<file path="src/rtl/cache_bus_pkg.sv">
// Shared types for the cache bus arbiter.
//   arb_state_t : arbiter FSM states
//   bus_cmd_t   : latched downstream command (store bit, line address, requester id)
// The struct is sized for the widest supported configuration. Users cast down
// to their own ADDR_WIDTH / id width.
package cache_bus_pkg;

   localparam int unsigned MAX_ADDR_WIDTH = 64;
   localparam int unsigned MAX_ID_WIDTH   = 8;

   typedef enum logic [1:0] {
      IDLE,
      ISSUE,
      WAIT,
      RESP
   } arb_state_t;

   typedef struct packed {
      logic                      store;
      logic [MAX_ADDR_WIDTH-1:0] addr;
      logic [MAX_ID_WIDTH-1:0]   id;
   } bus_cmd_t;

endpackage

</file>
<file path="src/rtl/rr_pick.sv">
// Rotating priority encoder.
//   req : request vector
//   ptr : index holding highest priority (must be < N)
//   any : at least one request set
//   idx : first set request at or after ptr, wrapping modulo N
module rr_pick #(
   parameter int unsigned N  = 2,
   parameter int unsigned IW = 1
) (
   input  logic [N-1:0]  req,
   input  logic [IW-1:0] ptr,
   output logic          any,
   output logic [IW-1:0] idx
);

   logic [N-1:0] rot;

   always_comb begin
      int unsigned sum;
      // Rotate so that bit 0 of rot is the requester at ptr.
      rot = N'({req, req} >> ptr);
      any = 1'b0;
      idx = '0;
      sum = 0;
      for (int unsigned k = 0; k < N; k++) begin
         if (!any && rot[k]) begin
            any = 1'b1;
            sum = 32'(ptr) + k;
            if (sum >= N) sum = sum - N;
            idx = IW'(sum);
         end
      end
   end

endmodule

</file>
<file path="src/rtl/cache_bus_arbiter.sv">
// Shares one cache<->memory bus engine between CONNECTIONS caches.
// Accepts one request at a time: round-robin, with an aging override.
// Issues it to the engine, then holds the grant until the engine completes
// and the requester takes the response.
// Ports:
//   clk, reset                   clock, async active-high reset
//   req_valid/store/addr         per-requester command (addr packed i*ADDR_WIDTH)
//   req_ready                    one-hot accept pulse
//   rsp_valid / rsp_ready        one-hot completion handshake
//   eng_cmd_valid/store/addr/id  command to bus engine
//   eng_cmd_ready                engine accepts command
//   eng_done                     engine finished transaction (1-cycle pulse)
//   busy                         arbiter not idle
module cache_bus_arbiter
   import cache_bus_pkg::*;
#(
   parameter int unsigned CONNECTIONS = 2,
   parameter int unsigned ADDR_WIDTH  = 64,
   parameter int unsigned AGE_MAX     = 15,
   localparam int unsigned IW = (CONNECTIONS > 1) ? $clog2(CONNECTIONS) : 1
) (
   input  logic                              clk,
   input  logic                              reset,
   input  logic [CONNECTIONS-1:0]            req_valid,
   input  logic [CONNECTIONS-1:0]            req_store,
   input  logic [CONNECTIONS*ADDR_WIDTH-1:0] req_addr,
   output logic [CONNECTIONS-1:0]            req_ready,
   output logic [CONNECTIONS-1:0]            rsp_valid,
   input  logic [CONNECTIONS-1:0]            rsp_ready,
   output logic                              eng_cmd_valid,
   output logic                              eng_cmd_store,
   output logic [ADDR_WIDTH-1:0]             eng_cmd_addr,
   output logic [IW-1:0]                     eng_cmd_id,
   input  logic                              eng_cmd_ready,
   input  logic                              eng_done,
   output logic                              busy
);

   localparam int unsigned AGEW = $clog2(AGE_MAX + 1);

   arb_state_t state, state_next;
   bus_cmd_t   cmd_q;

   logic [IW-1:0]          rr_ptr, win, aged_idx, rr_idx, gnt_id;
   logic                   aged_any, rr_any, accept;
   logic [CONNECTIONS-1:0] aged;
   logic [AGEW-1:0]        age      [CONNECTIONS];
   logic [ADDR_WIDTH-1:0]  addr_arr [CONNECTIONS];

   always_comb begin
      for (int unsigned i = 0; i < CONNECTIONS; i++) begin
         // Masked with req_valid: age still shows AGE_MAX in the cycle a request drops.
         aged[i]     = req_valid[i] && (age[i] == AGEW'(AGE_MAX));
         addr_arr[i] = req_addr[i*ADDR_WIDTH +: ADDR_WIDTH];
      end
   end

   rr_pick #(.N(CONNECTIONS), .IW(IW)) u_aged_pick (
      .req (aged),
      .ptr ({IW{1'b0}}),
      .any (aged_any),
      .idx (aged_idx)
   );

   rr_pick #(.N(CONNECTIONS), .IW(IW)) u_rr_pick (
      .req (req_valid),
      .ptr (rr_ptr),
      .any (rr_any),
      .idx (rr_idx)
   );

   assign win    = aged_any ? aged_idx : rr_idx;
   assign accept = !reset && (state == IDLE) && rr_any;
   assign gnt_id = IW'(cmd_q.id);

   always_ff @(posedge clk or posedge reset) begin
      if (reset) begin
         state  <= IDLE;
         rr_ptr <= '0;
         cmd_q  <= '0;
      end else begin
         state <= state_next;
         if (accept) begin
            cmd_q.store <= req_store[win];
            cmd_q.addr  <= MAX_ADDR_WIDTH'(addr_arr[win]);
            cmd_q.id    <= MAX_ID_WIDTH'(win);
            rr_ptr      <= (32'(win) == CONNECTIONS - 1) ? '0 : win + 1'b1;
         end
      end
   end

   always_ff @(posedge clk or posedge reset) begin
      if (reset) begin
         for (int unsigned i = 0; i < CONNECTIONS; i++) age[i] <= '0;
      end else begin
         for (int unsigned i = 0; i < CONNECTIONS; i++) begin
            if (!req_valid[i] || req_ready[i]) age[i] <= '0;
            else if (age[i] != AGEW'(AGE_MAX)) age[i] <= age[i] + 1'b1;
         end
      end
   end

   always_comb begin
      state_next    = state;
      req_ready     = '0;
      rsp_valid     = '0;
      eng_cmd_valid = 1'b0;
      unique case (state)
         IDLE: begin
            if (accept) begin
               req_ready[win] = 1'b1;
               state_next     = ISSUE;
            end
         end
         ISSUE: begin
            eng_cmd_valid = 1'b1;
            if (eng_cmd_ready) state_next = WAIT;
         end
         WAIT: begin
            if (eng_done) state_next = RESP;
         end
         RESP: begin
            rsp_valid[gnt_id] = 1'b1;
            if (rsp_ready[gnt_id]) state_next = IDLE;
         end
         default: state_next = IDLE;
      endcase
   end

   assign eng_cmd_store = cmd_q.store;
   assign eng_cmd_addr  = ADDR_WIDTH'(cmd_q.addr);
   assign eng_cmd_id    = gnt_id;
   assign busy          = (state != IDLE);

   // A done outside WAIT (including with eng_cmd_ready in ISSUE) is dropped.
   a_done_in_wait: assert property (@(posedge clk) disable iff (reset)
      eng_done |-> (state == WAIT));

   for (genvar g = 0; g < CONNECTIONS; g++) begin : g_hold
      a_req_hold: assert property (@(posedge clk) disable iff (reset)
         (req_valid[g] && !req_ready[g]) |=>
            (req_valid[g] && $stable(req_store[g]) &&
             $stable(req_addr[g*ADDR_WIDTH +: ADDR_WIDTH])));
   end

endmodule

</file>
<file path="config.mk">
export PLATFORM = ihp-sg13g2
export DESIGN_NAME = cache_bus_arbiter
export DESIGN_NICKNAME = d
export VERILOG_FILES = /design/src/rtl/cache_bus_pkg.sv /design/src/rtl/rr_pick.sv /design/src/rtl/cache_bus_arbiter.sv
export SDC_FILE = /design/constraint.sdc
export NUM_CORES = 1
export LEC_CHECK = 0
export ABC_AREA = 1
export ABC_CLOCK_PERIOD_IN_PS = 5700
export BUFFER_PORTS_ARGS = -buffer_cell sg13g2_buf_2
export CORE_MARGIN = 24
export CORE_UTILIZATION = 38
export CTS_CLUSTER_DIAMETER = 120
export DETAILED_ROUTE_END_ITERATION = 12
export PLACE_DENSITY = 0.71
export SKIP_LAST_GASP = 1
export SLEW_MARGIN = 20
export SYNTH_ARGS = -nofsm -noshare
export SYNTH_HDL_FRONTEND = slang
export SYNTH_SLANG_ARGS = --single-unit
</file>
<file path="constraint.sdc">
create_clock -name clk -period 5.7 [get_ports clk]
set_clock_uncertainty 0.15 [all_clocks]
set_input_delay 0 -clock clk [delete_from_list [all_inputs] [get_ports clk]]
set_output_delay 0 -clock clk [all_outputs]
set_load 0.05 [all_outputs]
</file>
; Word-level counts from Yosys, hierarchy flattened
; Cells that the tools add are included.
[op_classes]
magnitude_cmp = 7
n_reduce_logical = 20
n_addsub = 6
shifts = 1
n_mux = 35
eq_ne = 11
n_bitwise = 1
[op_table]
columns = cell, n
row1 = 64-bit 2-to-1 mux, 3
row2 = 1-bit 2-to-1 mux, 18
row3 = 4-bit 2-to-1 mux, 4
row4 = 2-bit 2-to-1 mux, 7
row5 = "4-bit by 1-bit adder with 4-bit output, second input constant", 2
row6 = "4-bit equality test, second input constant", 2
row7 = 1-bit logical AND, 8
row8 = "2-bit != test, second input constant", 4
row9 = "4-bit != test, second input constant", 2
row10 = 2-bit case mux with 4 select lines, 1
row11 = 2-bit nonzero test, 3
row12 = 1-bit zero test, 5
row13 = "2-bit equality test, second input constant", 2
row14 = "2-bit greater-or-equal comparator, second input constant", 2
row15 = "1-bit by 2-bit less-than comparator with 1-bit output, second input constant", 2
row16 = 4-bit AND reduction, 1
row17 = 4-bit by 1-bit right shift with 2-bit output, 1
row18 = "1-bit by 1-bit adder with 2-bit output, second input constant", 1
row19 = 1-bit demux with 1-bit select, 2
row20 = "2-bit by 1-bit equality test with 1-bit output, second input constant", 1
row21 = "1-bit greater-or-equal comparator, second input constant", 2
row22 = "1-bit by 2-bit greater-or-equal comparator with 1-bit output, second input constant", 1
row23 = 2-bit zero test, 1
row24 = 1-bit logical OR, 2
row25 = other kinds (3), 4
[word_totals]
in_bits = 138
out_inout_bits = 72
regBits = 77
word_cells = 88

; Depth between registers and ports, before layout
[depth]
depth_word = 15
ltp_mapped = 11
ltp_nobuf = 11

; By module
; From an unflattened synthesis, not the netlist that was laid out.
[hier_totals]
cells_unflattened = 429
area_unflattened_um2 = 7005.4
[modules_own_cells]
columns = mod, cells_each, instances, area_per_inst_um2
row1 = cache_bus_arbiter, 421, 1, 6921.9
row2 = rr_pick, 4, 2, 41.7

; Least setup slack after synthesis
; OpenSTA, ideal clock, no wires.
[synth_path]
path_type = input -> register
start = in reset
end = reg age[1] (netlist bit)
n_path_buf = 1
t_arrival_ns = 2.130
path_slack_ns = 3.303
path_stages = 9
cell_sequence = inv_1 > o21ai_1 > nor2_1 > buf_2 > inv_2 > nor2_1 > nor2b_1 > nand2b_1 > inv_1
[synth_via]
elab_chain_len = 7
word_cells_on_any_way = 8
classes_between = mux (3) / reduce/logical (5)
[synth_lines]
columns = item, line_no
row1 = start: declaration, cache_bus_arbiter.sv:23  ; input logic reset,
row2 = 1-bit zero test (no source line) *, -
row3 = 1-bit logical AND * (2 in a row), cache_bus_arbiter.sv:73  ; assign accept = !reset && (state == IDLE) && rr_any;
row4 = 2-bit 2-to-1 mux *, cache_bus_arbiter.sv:110  ; if (accept) begin
row5 = 2-bit 2-to-1 mux *, cache_bus_arbiter.sv:108  ; unique case (state)
row6 = named net req_ready[1], cache_bus_arbiter.sv:27  ; output logic [CONNECTIONS-1:0] req_ready,
row7 = 1-bit logical OR *, cache_bus_arbiter.sv:97  ; if (!req_valid[i] || req_ready[i]) age[i] <= '0;
row8 = 4-bit 2-to-1 mux or 2-bit nonzero test (tied branches), -
row9 = end signal: indexed assignment, cache_bus_arbiter.sv:97
row10 = end: declaration, cache_bus_arbiter.sv:47  ; logic [AGEW-1:0] age [CONNECTIONS];
; The timed path passes the listed nets; every way through them passes the cells marked *.
; A chain may end at the register's enable or synchronous reset.

; Worst setup path after layout
[layout_path]
start = in reset
end = reg cmd_q (netlist bit eng_cmd_addr[51])
[layout_via]
elab_chain_len = 3
[layout_lines]
columns = item, line_no
row1 = 1-bit zero test (no source line), -
row2 = 1-bit logical AND (2 in a row), cache_bus_arbiter.sv:73
row3 = end: declaration, cache_bus_arbiter.sv:42  ; bus_cmd_t cmd_q;
; Every way passes these cells.

==> results.sh <==
export IMPL_status="complete, but fails checks"
export IMPL_failed_checks="fanout limit"
export IMPL_ys_types=21
export IMPL_internal_power_mw=1.80
export IMPL_track_usage_pct=9.62
export IMPL_worst_path_buf_inv=10
export IMPL_post_route_period_util_pct=43.0
export IMPL_p_comb_share_pct=45.2
export IMPL_maxCapViolations=0
export IMPL_final_hold_viol_count=0
export IMPL_finalSetupTns_ns=0
export IMPL_die_height_microns=185
export IMPL_setup_viol=0
export IMPL_grt_max_degree=17
export IMPL_cpMostUsedCell="buf_1"
export IMPL_clock_sinks=77
export IMPL_critical_path_class="in2reg"
export IMPL_yosys_area_share_xor_xnor_pct=0.614
export IMPL_cts_setup_buffers=0
export IMPL_globalplace_congestion=0.601
export IMPL_wirelength_microns=24100
export IMPL_root_buffer="buf_4"
export IMPL_grt_pass1_wl_microns=36600
export IMPL_postRouteAntennaNets=0
export IMPL_tightest_slew_ns=0.230
export IMPL_yosysSeqAreaShare_pct=53.2
export IMPL_layout_drive_gt1_share_pct=28.2
export IMPL_power_density_nw_per_um2=230
export IMPL_worst_setup_path_end_kind="register"
export IMPL_path_max_fanout=8
export IMPL_syn_num_nets=581
export IMPL_synth_warnings=1
export IMPL_clockPowerShare_pct=13.1
export IMPL_die_width_microns=185
export IMPL_min_path_type="in2reg"
export IMPL_tap_cells=0
export IMPL_final_area_sq_um=11700
export IMPL_clockBufferDepth=2
export IMPL_syn_inst=443
export IMPL_syn_avg_cell_area_sq_um=16.0
export IMPL_routedWlPerCell_microns=28.7
export IMPL_pwr_share_seq_pct=41.6
export IMPL_min_period_ns=2.45
export IMPL_initialDrtViolationCount=367
export IMPL_insertedDiodeCount=0
export IMPL_critPathTopFamily="buffers and inverters"
export IMPL_place_ws_ns=3.67
export IMPL_worst_path_max_delay_cell="dlygate4sd3_1"
export IMPL_antenna_found_initial=0
export IMPL_grt_pass1_vias=5071
export IMPL_syn2layout_area_growth_pct=65.6
export IMPL_die_area_sq_um=34100
export IMPL_fin_ws_ns=3.25
export IMPL_hpwl_microns=17800
export IMPL_worstSkewPairLatency_ns=0.33
export IMPL_ios=210
export IMPL_clk_pin_slew_worst_paths_ns=0.03
export IMPL_io_buffer_count=209
export IMPL_dpl_instance_area_sq_um=9080
export IMPL_ys_seq_elements=77
export IMPL_synth_comb_area_leader="simple AND/OR/NAND/NOR gates"
export IMPL_required_ns=5.76
export IMPL_worst_endpoint_arrival_ns=2.51
export IMPL_vias_per_cell=5.76
export IMPL_syn_area_sq_um=7090
export IMPL_drt_pass1_iterations=5
export IMPL_cts_tree="done"
export IMPL_final_common_cell="buf_2"
export IMPL_leakagePower_nw=497
export IMPL_vdd_drop_max_v=0.00312
export IMPL_start_kind="input pin"
export IMPL_finalNetCount=975
export IMPL_fmax_mhz=408
export IMPL_switching_share_pct=33.3
export IMPL_synth_compound_area_share_pct=1.15
export IMPL_drv_fanout=1
export IMPL_initial_core_util_pct=39.3
export IMPL_cts_buffers=17
export IMPL_fill_cells=883
export IMPL_muxShareOfSynthArea_pct=0
export IMPL_drc=0
export IMPL_synth_simple_area_share_pct=37.9
export IMPL_finalPower_mw=2.69
export IMPL_crit_path_max_incr_delay_ns=0.37
export IMPL_dr_total_vias=4829
export IMPL_grt_overflow=0
export IMPL_rows=35
export IMPL_slew_headroom_pct=90.8
export IMPL_core_sq_um=18000
export IMPL_final_cell_mix="209 x buf_2, 138 x dlygate4sd3_1, 131 x nand3_1, 77 x dfrbpq_1, 73 x nand2_1"
export IMPL_report_final_slew_viol_count=0
export IMPL_h_tree_depth=4
export IMPL_rsz0062_at_grt="no"
export IMPL_power_switching_uw=897
export IMPL_cp_cell_sequence="dlygate4sd3_1 -> buf_2 -> inv_1 -> o21ai_1 -> nor2_1 -> buf_1 -> buf_1 -> buf_1 -> buf_1 -> buf_1 -> buf_1 -> nand4_1 -> nand3_1 -> dlygate4sd3_1"
path summary, 6_finish.rpt:
| check | cells past startpoint | slack, ns | start | end |
|---|---|---|---|---|
| min | 4 | 0.10 | req_addr[100] | eng_cmd_addr[36]$_DFFE_PP0P_ |
| max in group asynchronous | 5 | 4.59 | reset | eng_cmd_addr[35]$_DFFE_PP0P_ |
| min in group asynchronous | 3 | 0.26 | reset | eng_cmd_addr[7]$_DFFE_PP0P_ |
| max reg2reg | 12 | 3.25 | state[1]$_DFFE_PP0P_ | eng_cmd_addr[51]$_DFFE_PP0P_ |
| max | 14 | 3.25 | reset | eng_cmd_addr[51]$_DFFE_PP0P_ |
| min reg2reg | 1 | 0.17 | age[4]$_DFFE_PP0P_ | age[4]$_DFFE_PP0P_ |
worst reg2reg max path, stage delays in order, from the launching register on:
cell,delay [ns]
dfrbpq_1,0.19
inv_1,0.09
nand2_2,0.08
nor2_1,0.11
buf_1,0.19
buf_1,0.21
buf_1,0.19
buf_1,0.18
buf_1,0.16
buf_1,0.19
nand4_1,0.15
nand3_1,0.06
dlygate4sd3_1,0.37
Yosys cell counts:
master      n  share of area, %
buf_1      14               1.4
buf_2      21               2.7
a21oi_1     6              0.77
nor2b_1     3              0.38
nor2_1      7              0.72
nor3_1      3              0.38
nand3_1   131                17
buf_8       1              0.33
nand3b_1    1              0.18
nor2_2      1              0.15
nand2_1    73               7.5
nand4_1    65                10
inv_2       1              0.10
xnor2_1     3              0.61
nand2b_1    5              0.64
inv_1      12              0.92
dfrbpq_1   77                53
buf_4       8               1.6
nor2b_2     1              0.18
o21ai_1     3              0.38
nand2_2     7               1.1
area by class of cell:
| type | count | area, sq um | share of cell area [%] |
|---|---|---|---|
| clock inverters | 3 | 16.3 | 0.139 |
| repair buffers | 419 | 4670 | 39.8 |
| flip-flops and latches | 77 | 3770 | 32.1 |
| clock buffers | 17 | 392 | 3.34 |
| inverters | 13 | 72.6 | 0.618 |
| multi-input cells | 309 | 2810 | 24.0 |
flip-flops by register name (all words and copies together) (netlist names):
register,count
rr_ptr,1
state,2
eng_cmd_addr,64
eng_cmd_store,1
eng_cmd_id,1
age,8
power by group through the flow:
stage	registers [mW]	clock network [mW]	logic, mW
after floorplan	1.43	0	0.291
after global placement	1.12	0	0.890
after detailed placement	1.12	0	0.903
after CTS	1.12	0.363	1.20
after global routing	1.14	0.384	1.30
final	1.12	0.354	1.22
metal layers:
metal | vias to the layer above | track usage [%] | routed length, microns
Metal2 | 2241 | 24.9 | 13000
Metal5 | - | 0 | 5
Metal1 | 2430 | - | -
Metal3 | 156 | 14.5 | 10200
Metal4 | 2 | 0.344 | 949
cell families after synthesis:
family,count (synthesis)
xor gates and xnor gates,3
AOI/OAI and AO/OA,9
and+or+nand+nor,297
buffers and inverters,57
DFF,77
through the flow:
step                hold slack (ns)  util, %  cells
CTS                          0.0817     65.1    838
global route                 0.0728     65.1    838
floorplan                   -0.0292        -    443
detailed placement           0.0411     50.3    680
global placement             0.0378     50.3    680
finish                        0.101     65.1    838
what timing repair did:
action	in CTS	in global routing
setup endpoints to repair	0	0
hold endpoints to repair	76	0
hold buffers	138	0
resized for setup	0	0
(Power assumes the default switching activity.)
